### config.mk
export PLATFORM = asap7
export DESIGN_NAME = ddr_seq_startup_ctrl
export DESIGN_NICKNAME = d
export VERILOG_FILES = /design/src/rtl/ddr_seq_startup_ctrl.sv
export SDC_FILE = /design/constraint.sdc
export NUM_CORES = 1
export LEC_CHECK = 0
export BUFFER_PORTS_ARGS = -buffer_cell BUFx2_ASAP7_75t_R
export CORE_ASPECT_RATIO = 0.6
export CORE_MARGIN = 1.2
export CORE_UTILIZATION = 30
export CORNER = BC
export DETAILED_ROUTE_END_ITERATION = 10
export SLEW_MARGIN = 20
export SYNTH_ARGS = -nofsm -noshare
export SYNTH_HDL_FRONTEND = slang
export SYNTH_SLANG_ARGS = --single-unit
export TNS_END_PERCENT = 50
### constraint.sdc
# times in ps, capacitances in fF
create_clock -name seq_clk -period 592 [get_ports seq_clk]
set_input_delay 59.2 -clock seq_clk [delete_from_list [all_inputs] [get_ports seq_clk]]
set_output_delay 59.2 -clock seq_clk [all_outputs]
set_load 2 [all_outputs]
### src/rtl/ddr_seq_startup_ctrl.sv
// Startup/recalibration gate between memory controllers, PLL reconfig and NUM_CH PHY sequencers.
// Releases all channels together after busy flags settle and supervises calibration with a timeout.
module ddr_seq_startup_ctrl #(
    parameter int NUM_CH         = 2,
    parameter int SYNC_STAGES    = 2,
    parameter int SETTLE_CYCLES  = 16,
    parameter int TIMEOUT_WIDTH  = 24,
    parameter int TIMEOUT_CYCLES = 1000000,
    parameter bit BYPASS         = 1'b0
) (
    input  logic              seq_clk,
    input  logic              reset_seq,
    input  logic [NUM_CH-1:0] ctl_init_done,
    input  logic [NUM_CH-1:0] phs_shft_busy,
    input  logic              recal_req,
    input  logic [NUM_CH-1:0] ctl_usr_mode_rdy,
    input  logic [NUM_CH-1:0] training_data_write_successful,
    input  logic [NUM_CH-1:0] postamble_successful,
    input  logic [NUM_CH-1:0] resynchronisation_successful,
    output logic [NUM_CH-1:0] ctl_init_done_for_seq,
    output logic [NUM_CH-1:0] phs_shft_busy_for_seq,
    output logic              seq_restart,
    output logic [NUM_CH-1:0] tracking_successful,
    output logic              all_cal_done,
    output logic              cal_timeout,
    output logic [2:0]        startup_state
);

    localparam logic [2:0] IDLE     = 3'd0;
    localparam logic [2:0] WAIT_PHS = 3'd1;
    localparam logic [2:0] SETTLE   = 3'd2;
    localparam logic [2:0] GO       = 3'd3;
    localparam logic [2:0] DONE     = 3'd4;
    localparam logic [2:0] RESTART  = 3'd5;
    localparam logic [2:0] FAIL     = 3'd6;

    localparam int SW = $clog2(SETTLE_CYCLES + 1);
    localparam logic [SW-1:0]            SETTLE_LAST  = SW'(SETTLE_CYCLES - 1);
    localparam logic [TIMEOUT_WIDTH-1:0] TIMEOUT_LAST = TIMEOUT_WIDTH'(TIMEOUT_CYCLES - 1);

    logic [NUM_CH-1:0]        sync_q [SYNC_STAGES];
    logic [NUM_CH-1:0]        busy_s;
    logic [2:0]               state, state_nxt;
    logic [SW-1:0]            settle_cnt, settle_nxt;
    logic [TIMEOUT_WIDTH-1:0] to_cnt, to_nxt;
    logic                     enable;
    logic                     timeout_hit;
    logic                     all_init, any_busy, all_rdy;

    assign busy_s   = sync_q[SYNC_STAGES-1];
    assign all_init = &ctl_init_done;
    assign any_busy = |busy_s;
    assign all_rdy  = &ctl_usr_mode_rdy;

    // Chain resets to all ones so an unknown PLL is treated as busy.
    always_ff @(posedge seq_clk or posedge reset_seq) begin
        if (reset_seq) begin
            for (int unsigned i = 0; i < SYNC_STAGES; i++) sync_q[i] <= '1;
        end else begin
            sync_q[0] <= phs_shft_busy;
            for (int unsigned i = 1; i < SYNC_STAGES; i++) sync_q[i] <= sync_q[i-1];
        end
    end

    always_comb begin
        state_nxt   = state;
        settle_nxt  = '0;
        to_nxt      = '0;
        timeout_hit = 1'b0;
        if (BYPASS) begin
            state_nxt = IDLE;
        end else begin
            case (state)
                IDLE:    if (all_init) state_nxt = any_busy ? WAIT_PHS : SETTLE;
                RESTART: state_nxt = IDLE;
                WAIT_PHS, SETTLE, GO, DONE, FAIL: begin
                    if (!all_init) begin
                        state_nxt = IDLE;
                    end else if (recal_req && (state == GO || state == DONE || state == FAIL)) begin
                        state_nxt = RESTART;
                    end else begin
                        case (state)
                            WAIT_PHS: if (!any_busy) state_nxt = SETTLE;
                            SETTLE: begin
                                if (any_busy)                       state_nxt = WAIT_PHS;
                                else if (settle_cnt == SETTLE_LAST) state_nxt = GO;
                                else                                settle_nxt = settle_cnt + 1'b1;
                            end
                            GO: begin
                                // Calibration completing on the last allowed cycle still counts as success.
                                if (all_rdy) begin
                                    state_nxt = DONE;
                                end else if (to_cnt == TIMEOUT_LAST) begin
                                    state_nxt   = FAIL;
                                    timeout_hit = 1'b1;
                                end else begin
                                    to_nxt = to_cnt + 1'b1;
                                end
                            end
                            default: ;
                        endcase
                    end
                end
                default: state_nxt = IDLE;
            endcase
        end
    end

    always_ff @(posedge seq_clk or posedge reset_seq) begin
        if (reset_seq) begin
            state               <= IDLE;
            settle_cnt          <= '0;
            to_cnt              <= '0;
            enable              <= 1'b0;
            seq_restart         <= 1'b0;
            all_cal_done        <= 1'b0;
            cal_timeout         <= 1'b0;
            tracking_successful <= '0;
        end else begin
            state        <= state_nxt;
            settle_cnt   <= settle_nxt;
            to_cnt       <= to_nxt;
            enable       <= (state_nxt == GO) || (state_nxt == DONE);
            seq_restart  <= (state_nxt == RESTART);
            all_cal_done <= BYPASS ? all_rdy : (state_nxt == DONE);
            if (timeout_hit) cal_timeout <= 1'b1;
            tracking_successful <= training_data_write_successful & postamble_successful
                                 & resynchronisation_successful & ctl_usr_mode_rdy;
        end
    end

    assign ctl_init_done_for_seq = BYPASS ? ctl_init_done : (ctl_init_done & {NUM_CH{enable}});
    assign phs_shft_busy_for_seq = BYPASS ? phs_shft_busy : (busy_s & {NUM_CH{enable}});
    assign startup_state         = state;

endmodule
==> impl_metrics.json, run 1 <==
{
  "path_max_fanout": 7,
  "drv_cap": 0,
  "synth_cells": 206,
  "rr_startpoint": "to_cnt[0]$_DFF_PP0_",
  "ys_seq_area_share_pct": 51.3,
  "r2r_slack_ps": 329,
  "worstSetupStartpointType": "flip-flop",
  "synth_comb_area_leader": "simple AND/OR/NAND/NOR gates",
  "wire_per_inst_um": 1.62,
  "yosys.area_share.adder_pct": 0,
  "clkTransAtPathRegs_ps": 18,
  "yosys.area_share.simple_pct": 34.2,
  "clock_latency_ps": 42,
  "dp.cells": 326,
  "p_int_uw": 106,
  "pwr-share-seq_pct": 41.7,
  "min-delay-start": "phs_shft_busy[0]",
  "whs_endpoint": "sync_q[2]$_DFF_PP1_",
  "drc_errors": 0,
  "stdcell_count": 334,
  "synth_area_um2": 31.0,
  "nFillCells": 477,
  "dieArea_um2": 160,
  "core-area_um2": 98.8,
  "yosys_warnings": 1,
  "routed_wl_um": 541,
  "synth_compound_area_share_pct": 7.19,
  "r2r_end": "to_cnt[20]$_DFF_PP0_",
  "ios": 27,
  "drive_above_1_share_pct": 28.1,
  "synthXorXnorAreaFrac_pct": 3.10,
  "post-cts-setup-buffers": 0,
  "post-place-ws_ps": 333,
  "die_w_um": 15.5,
  "rsz0062_at_grt": "no",
  "final_nets": 292,
  "crit_path_end_kind": "flip-flop",
  "dr.pass1.iters": 3,
  "cts.sinks": 42,
  "post-dp-hpwl_um": 423,
  "numCtsBuffers": 5,
  "outcome": "complete, no violations",
  "tritoncts": "done",
  "grt_max_degree": 43,
  "worstHoldPathCells": 1,
  "area_growth_pct": 19.7,
  "fmax_ghz": 3.81,
  "critPathKind": "flip-flop to flip-flop",
  "ant_nets": 0,
  "root_buffer": "BUFx4",
  "ys_async_sr_fraction_pct": 100,
  "drt_iter0_markers": 29,
  "synthFlopType": "DFFASRHQNx1",
  "startpoint": "to_cnt[0]$_DFF_PP0_",
  "diodes": 0,
  "grt_pass1_wl_um": 880,
  "grt_pass1_vias": 1847,
  "pwr-share-comb_pct": 8.0,
  "ys_ff_latch": 42,
  "r2r_cells": 6,
  "io_buffer_count": 26,
  "power_frac_clock_pct": 50.3,
  "start_util_pct": 31.4,
  "cts_hold_buf": 0,
  "fp-row-count": 28,
  "groute.usage.overall_pct": 4.22,
  "worstMarginPinSlew_ps": 108,
  "ir_drop_uv": 1520,
  "cts.repair.resized": 0,
  "finalSetupTns_ps": 0,
  "required_ps": 621,
  "grt-ovfl-total": 0,
  "cp.arrival_ps": 292,
  "swShare_pct": 29.5,
  "setup_ws_ps": 329,
  "switchingPower_uw": 44.2,
  "cts-htree-levels": 2,
  "fin_crit_ps": 263,
  "synth_cell_type_count": 32,
  "final_cell_mix": "DFFASRHQNx1 (42), TIEHIx1 (42), AND3x1 (29)",
  "hold_violations": 0,
  "setup_viol": 0,
  "die_height_um": 10.3,
  "timing.final.crit_share_pct": 44.4,
  "p_leak_uw": 0.0171,
  "place_congestion": 0.550,
  "power_density_mw_per_mm2": 4030,
  "syn_avg_cell_area_um2": 0.151,
  "slew_headroom_pct": 66.4,
  "finalMaxSlewViolations": 0,
  "hold_path.class": "input port to flip-flop",
  "vias": 2043,
  "avgViaCountPerCell": 6.12,
  "cts_buffer_depth": 2,
  "skew_ps": 2.44
}
[metal layers]
layer  wire, um  track usage [%]  vias up
M7            0                0        -
M6            0                0        0
M5           12             1.17        0
M4           46             2.09       18
M3          209             6.21       98
M2          273             11.5     1123
M1            -                -      804
[through the flow]
step                      utilization (%)  cell area [um2]  total power [uW]  hold WS (ps)
after floorplan                         -             32.8              72.5          30.8
after global placement               36.6             36.1              76.2          31.5
after detailed placement             36.6             36.1              76.2          31.5
after CTS                            37.6             37.1               151          13.1
after global routing                 37.6             37.1               155          11.6
final                                37.6             37.1               150          13.7
[synthesized netlist by cell type (all sizes together), types with 3 or more instances]
master / instances / area, um2
NAND2: 20 / 1.75
OR3: 13 / 1.24
INV: 22 / 0.962
AND3: 30 / 2.64
AND4: 7 / 0.714
OR2: 10 / 0.962
AND2: 12 / 1.11
OR5: 3 / 0.365
OAI21: 8 / 0.933
OA21: 3 / 0.306
BUF: 4 / 0.306
XOR2: 5 / 0.802
OA211: 4 / 0.467
AO21: 3 / 0.262
DFFASRHQN: 42 / 15.9
OR4: 5 / 0.525
NOR2: 5 / 0.437
[cell type report]
class,instances,area (um2),share of cell area (%)
timing repair buffer,27,1.98,5.34
tie,42,1.84,4.95
tap,56,1.63,4.40
clock inverter,1,0.0875,0.235
multi-input combinational,137,13.8,37.2
inverter,22,0.962,2.59
sequential,42,15.9,42.9
clock buffer,7,0.919,2.47
[power groups by stage]
stage / combinational [uW] / clock [uW] / sequential [uW]
6_report: 11.9 / 75.3 / 62.5
5_1_grt: 12.8 / 79.9 / 62.5
4_1_cts: 11.9 / 76.7 / 62.5
3_5_place_dp: 11.9 / 0 / 64.3
3_3_place_gp: 11.9 / 0 / 64.3
2_1_floorplan: 8.67 / 0 / 63.8
[worst max path at each step]
stage / end / slack [ps] / depth (start not counted)
after CTS: to_cnt[20]$_DFF_PP0_ / 330 / 6
after detailed placement: to_cnt[20]$_DFF_PP0_ / 333 / 6
after floorplan: to_cnt[20]$_DFF_PP0_ / 343 / 6
after global placement: to_cnt[20]$_DFF_PP0_ / 335 / 6
after global routing: to_cnt[20]$_DFF_PP0_ / 324 / 6
final: to_cnt[20]$_DFF_PP0_ / 329 / 6
[worst max-delay path, stage by stage (launching register included)]
cell,delay [ps]
DFFASRHQNx1,56
OR5x2,48
OR4x2,42
OR3x2,33
OR3x2,30
XOR2x2,26
AND2x4,13
[logic make-up after synthesis]
logic type / after synthesis
other cells: 1
compound gates: 20
simple gates: 111
xor+xnor: 6
flops: 42
buf+inv: 26
[flip-flops by register name, summed over array words and instances (netlist names)]
name	count
all_cal_done	1
startup_state	3
seq_restart	1
busy_s	2
to_cnt	24
tracking_successful	2
settle_cnt	5
sync_q	2
enable	1
cal_timeout	1
Power figures use the tool's default switching activity.
==> run 2, diff against run 1 <==
==> constraint.sdc (replaced) <==
# times in ps, capacitances in fF
create_clock -name seq_clk -period 270 [get_ports seq_clk]
set_input_delay 27 -clock seq_clk [delete_from_list [all_inputs] [get_ports seq_clk]]
set_output_delay 27 -clock seq_clk [all_outputs]
set_load 2 [all_outputs]
==> run 2 against run 1 <==
Against the previous run: routed wire length grew 10%; clock-buffer cell count is 2 lower; critical path type unchanged; combinational power increased to 2.6 times the previous value; die area did not move; sequential share of layout area is 1.2 points lower; clock skew rose by 0.31 ps; core utilization is 1.1 points higher; register-to-register slack got worse by 310 ps; largest cell class unchanged; global-route usage increased by 0.45 points; clock power increased by 77%; final cell count grew 4.8%.
==> impl_metrics.json, run 2 (synthesis gave the netlist of run 1 again) <==
{
  "outcome": "complete, no violations",
  "cts_buffer_depth": 2,
  "groute.usage.overall_pct": 4.67,
  "worstMarginPinSlew_ps": 91.3,
  "finalMaxSlewViolations": 0,
  "grt_pass1_vias": 1985,
  "drv_cap": 0,
  "fin_crit_ps": 253,
  "vias": 2199,
  "fmax_ghz": 3.96,
  "ant_nets": 0,
  "core-area_um2": 98.8,
  "final_nets": 308,
  "ir_drop_uv": 2430,
  "diodes": 0,
  "place_congestion": 0.554,
  "clkTransAtPathRegs_ps": 19,
  "dieArea_um2": 160,
  "drive_above_1_share_pct": 32.0,
  "power_density_mw_per_mm2": 7850,
  "start_util_pct": 31.4,
  "root_buffer": "BUFx4",
  "worstSetupStartpointType": "flip-flop",
  "timing.final.crit_share_pct": 93.6,
  "post-dp-hpwl_um": 458,
  "io_buffer_count": 26,
  "tritoncts": "done",
  "max_stage_delay_ps": 51,
  "required_ps": 300,
  "drt-m2-wl_um": 280,
  "grt_pass1_wl_um": 966,
  "drc_errors": 0,
  "setup_viol": 0,
  "top_register": "to_cnt",
  "dr.pass1.iters": 3,
  "ios": 27,
  "route.m4.wl_um": 64,
  "crit_buf_inv": 0,
  "die_height_um": 10.3,
  "area_growth_pct": 23.2,
  "die_w_um": 15.5,
  "design_area_um2": 38.2,
  "crit_slowest_cell": "DFFASRHQNx1",
  "routed_wl_um": 596,
  "slew_headroom_pct": 71.5,
  "finalSetupTns_ps": 0,
  "cts.sinks": 42,
  "cp_common_cell": "OR3x2",
  "hold_violations": 0,
  "path_cells": "OR5x2 -> OR4x2 -> OR3x2 -> OR3x2 -> XOR2x2 -> AND2x4",
  "largest_reg_flops": 24,
  "numCtsBuffers": 5,
  "final_cell_mix": "DFFASRHQNx1 (42), TIEHIx1 (42), BUFx2 (34)",
  "setup_ws_ps": 17.4,
  "cts.repair.resized": 0,
  "skew_ps": 2.75,
  "grt_max_degree": 31,
  "drt_iter0_markers": 47,
  "clock_latency_ps": 43,
  "place_area_um2": 36.9,
  "cts-htree-levels": 2,
  "crit_family": "simple AND/OR/NAND/NOR gates",
  "p_leak_uw": 0.0185,
  "wire_per_inst_um": 1.70,
  "power_uw": 300,
  "critPathKind": "flip-flop to flip-flop",
  "rsz0062_at_grt": "no",
  "hold_path.class": "input port to async pin",
  "crit_path_end_kind": "flip-flop",
  "post-place-ws_ps": 22.4,
  "route.m3.wl_um": 238,
  "fp-row-count": 28,
  "grt-ovfl-total": 0,
  "path_max_fanout": 6,
  "avgViaCountPerCell": 6.28,
  "cp.arrival_ps": 282
}
-- run 2: final cells by class --
cell class              instances  area [um2]
multi-input cells             137        13.8
clock inverters                 3       0.248
clock buffers                   5       0.510
repair buffers                 43        3.32
inverters                      22       0.962
tie cells                      42        1.84
fillers                       495        60.6
flip-flops and latches         42        15.9
well taps                      56        1.63
-- run 2: repair_timing --
action,CTS,global route
hold endpoints to repair,4,0
hold buffers,8,0
setup buffers,0,0
-- run 2: final timing paths --
path                                         start                               end  slack (ps)  cells after the start
min in group seq_clk       postamble_successful[0]  tracking_successful[0]$_DFF_PP0_           4                      3
max in group asynchronous                reset_seq               to_cnt[2]$_DFF_PP0_         204                      3
max                            to_cnt[2]$_DFF_PP0_              to_cnt[20]$_DFF_PP0_          17                      6
min                                      reset_seq              to_cnt[22]$_DFF_PP0_           4                      2
max reg2reg                    to_cnt[2]$_DFF_PP0_              to_cnt[20]$_DFF_PP0_          17                      6
min reg2reg                    sync_q[2]$_DFF_PP1_               busy_s[0]$_DFF_PP1_          31                      1
-- run 2: metal layers --
layer | track usage (%) | share of wire [%]
M4 | 2.41 | 11
M7 | 0 | 0
M2 | 12.3 | 47
M5 | 1.28 | 2.2
M3 | 7.18 | 40
M6 | 0 | 0
-- run 2: worst reg2reg max path: cells and delay by family (launching register included) --
family	cells	stage delay, ps
XOR/XNOR	1	27
AND/OR/NAND/NOR	5	163
flip-flops	1	51
-- run 2: power by group --
| part | total, uW | switching, uW | internal (uW) | leakage (uW) |
|---|---|---|---|---|
| clock | 133 | 82.2 | 51.2 | 0.000560 |
| sequential | 136 | 1.38 | 134 | 0.00426 |
| combinational | 31.0 | 19.5 | 11.4 | 0.0137 |
-- run 2: through the flow --
stage | std cells | hold WS [ps] | util (%)
after floorplan | 247 | 17.0 | -
after global placement | 334 | 28.1 | 37.4
after detailed placement | 334 | 28.1 | 37.4
after CTS | 350 | 3.50 | 38.7
after global routing | 350 | 3.27 | 38.7
final | 350 | 4.22 | 38.7
==> run 3, diff against run 2 <==
--- a/config.mk
+++ b/config.mk
@@ -6,7 +6,6 @@
 export NUM_CORES = 1
 export LEC_CHECK = 0
 export BUFFER_PORTS_ARGS = -buffer_cell BUFx2_ASAP7_75t_R
-export CORE_ASPECT_RATIO = 0.6
 export CORE_MARGIN = 1.2
 export CORE_UTILIZATION = 30
 export CORNER = BC
==> run 3 against run 2 <==
Against the previous run: maximum frequency down 3.2%; final cell count up 4.3%; final area up 0.53%; largest cell class unchanged.
==> impl_metrics.json, run 3 (synthesis gave the netlist of run 1 again) <==
{
  "p_leak_uw": 0.0181,
  "worstMarginPinSlew_ps": 157,
  "clkTransAtPathRegs_ps": 28,
  "grt_max_degree": 23,
  "ant_nets": 0,
  "cts-htree-levels": 2,
  "required_ps": 298,
  "groute.usage.overall_pct": 4.35,
  "path_max_fanout": 7,
  "setup_viol": 0,
  "rsz0062_at_grt": "no",
  "core-area_um2": 101,
  "drt_iter0_markers": 50,
  "die_height_um": 12.6,
  "finalMaxSlewViolations": 0,
  "post-dp-hpwl_um": 416,
  "diodes": 0,
  "worstSetupStartpointType": "flip-flop",
  "top_register": "to_cnt",
  "largest_reg_flops": 24,
  "place_congestion": 0.561,
  "hold_path.class": "input port to flip-flop",
  "max_stage_delay_ps": 52,
  "fin_crit_ps": 261,
  "design_area_um2": 38.4,
  "dieArea_um2": 158,
  "cp.arrival_ps": 289,
  "cts.sinks": 42,
  "final_cell_mix": "DFFASRHQNx1 (42), TIEHIx1 (42), BUFx2 (39)",
  "clock_latency_ps": 40,
  "routed_wl_um": 542,
  "nFillCells": 510,
  "numCtsBuffers": 5,
  "path_cells": "OR5x2 -> OR4x2 -> OR3x2 -> OR3x2 -> XOR2x2 -> AND2x4",
  "dr.pass1.iters": 3,
  "skew_ps": 4.17,
  "drv_cap": 0,
  "ir_drop_uv": 2140,
  "final_nets": 306,
  "timing.final.crit_share_pct": 96.6,
  "drive_above_1_share_pct": 31.3,
  "ios": 27,
  "outcome": "complete, no violations",
  "fp-row-count": 37,
  "crit_slowest_cell": "DFFASRHQNx1",
  "tritoncts": "done",
  "crit_buf_inv": 0,
  "hold_violations": 0,
  "grt_pass1_wl_um": 926,
  "area_growth_pct": 23.9,
  "root_buffer": "BUFx2",
  "cp_common_cell": "OR3x2",
  "power_density_mw_per_mm2": 7410,
  "slew_headroom_pct": 51.0,
  "grt-ovfl-total": 0,
  "avgViaCountPerCell": 5.94,
  "io_buffer_count": 26,
  "start_util_pct": 30.8,
  "place_area_um2": 37.3,
  "crit_family": "simple AND/OR/NAND/NOR gates",
  "crit_path_end_kind": "flip-flop",
  "fmax_ghz": 3.83,
  "grt_pass1_vias": 2031,
  "critPathKind": "flip-flop to flip-flop",
  "drc_errors": 0,
  "die_w_um": 12.6,
  "finalSetupTns_ps": 0,
  "vias": 2169,
  "cts_buffer_depth": 2,
  "wire_per_inst_um": 1.48,
  "cts.repair.resized": 0
}
[run 3: layer usage]
metal	track usage (%)	routed length (um)	vias to the layer above
M7	0	0	-
M1	-	-	831
M4	0.982	26	29
M6	0	0	0
M5	2.18	29	0
M2	9.44	213	1216
M3	8.65	273	93
[run 3: final timing paths]
path | start | end | slack [ps] | depth (start not counted)
min in group asynchronous | reset_seq | to_cnt[10]$_DFF_PP0_ | 20 | 2
min | phs_shft_busy[1] | sync_q[3]$_DFF_PP1_ | 7 | 3
min reg2reg | sync_q[3]$_DFF_PP1_ | busy_s[1]$_DFF_PP1_ | 31 | 1
max reg2reg | to_cnt[2]$_DFF_PP0_ | to_cnt[20]$_DFF_PP0_ | 9 | 6
max | to_cnt[2]$_DFF_PP0_ | to_cnt[20]$_DFF_PP0_ | 9 | 6
max in group asynchronous | reset_seq | settle_cnt[4]$_DFF_PP0_ | 180 | 3
[run 3: timing repair]
item	in CTS	in global routing
setup buffers	0	0
endpoints found under the hold margin	4	0
hold buffers	8	0
[run 3: worst register-to-register path, stage by stage, from the launching register on]
cell and delay (ps):
DFFASRHQNx1 52, OR5x2 49, OR4x2 43, OR3x2 34
OR3x2 30, XOR2x2 27, AND2x4 13
[run 3: layout make-up]
type / instances / area [um2] / share of cell area [%]
sequential: 42 / 15.9 / 41.4
tie: 42 / 1.84 / 4.78
clock inverter: 1 / 0.0729 / 0.190
timing repair buffer: 41 / 3.15 / 8.19
clock buffer: 6 / 0.539 / 1.40
inverter: 22 / 0.962 / 2.50
multi-input combinational: 137 / 13.8 / 35.9
tap: 74 / 2.16 / 5.61
[run 3: metrics by stage]
| step | setup slack [ps] | power [uW] | std cells | hold slack [ps] | util [%] |
|---|---|---|---|---|---|
| floorplan | 20.6 | 159 | 247 | 17.0 | - |
| global placement | 16.3 | 168 | 350 | 28.1 | 36.9 |
| detailed placement | 15.7 | 168 | 350 | 28.1 | 36.9 |
| CTS | 10.3 | 287 | 365 | 5.82 | 38.1 |
| global route | 5.11 | 296 | 365 | 4.20 | 38.1 |
| finish | 9.14 | 285 | 365 | 6.78 | 38.1 |
[run 3: report_power, final]
part / internal (uW) / total (uW) / switching, uW
registers: 134 / 135 / 1.33
clock network: 43.9 / 119 / 74.8
logic: 11.4 / 30.7 / 19.3
total: 189 / 285 / 95.4
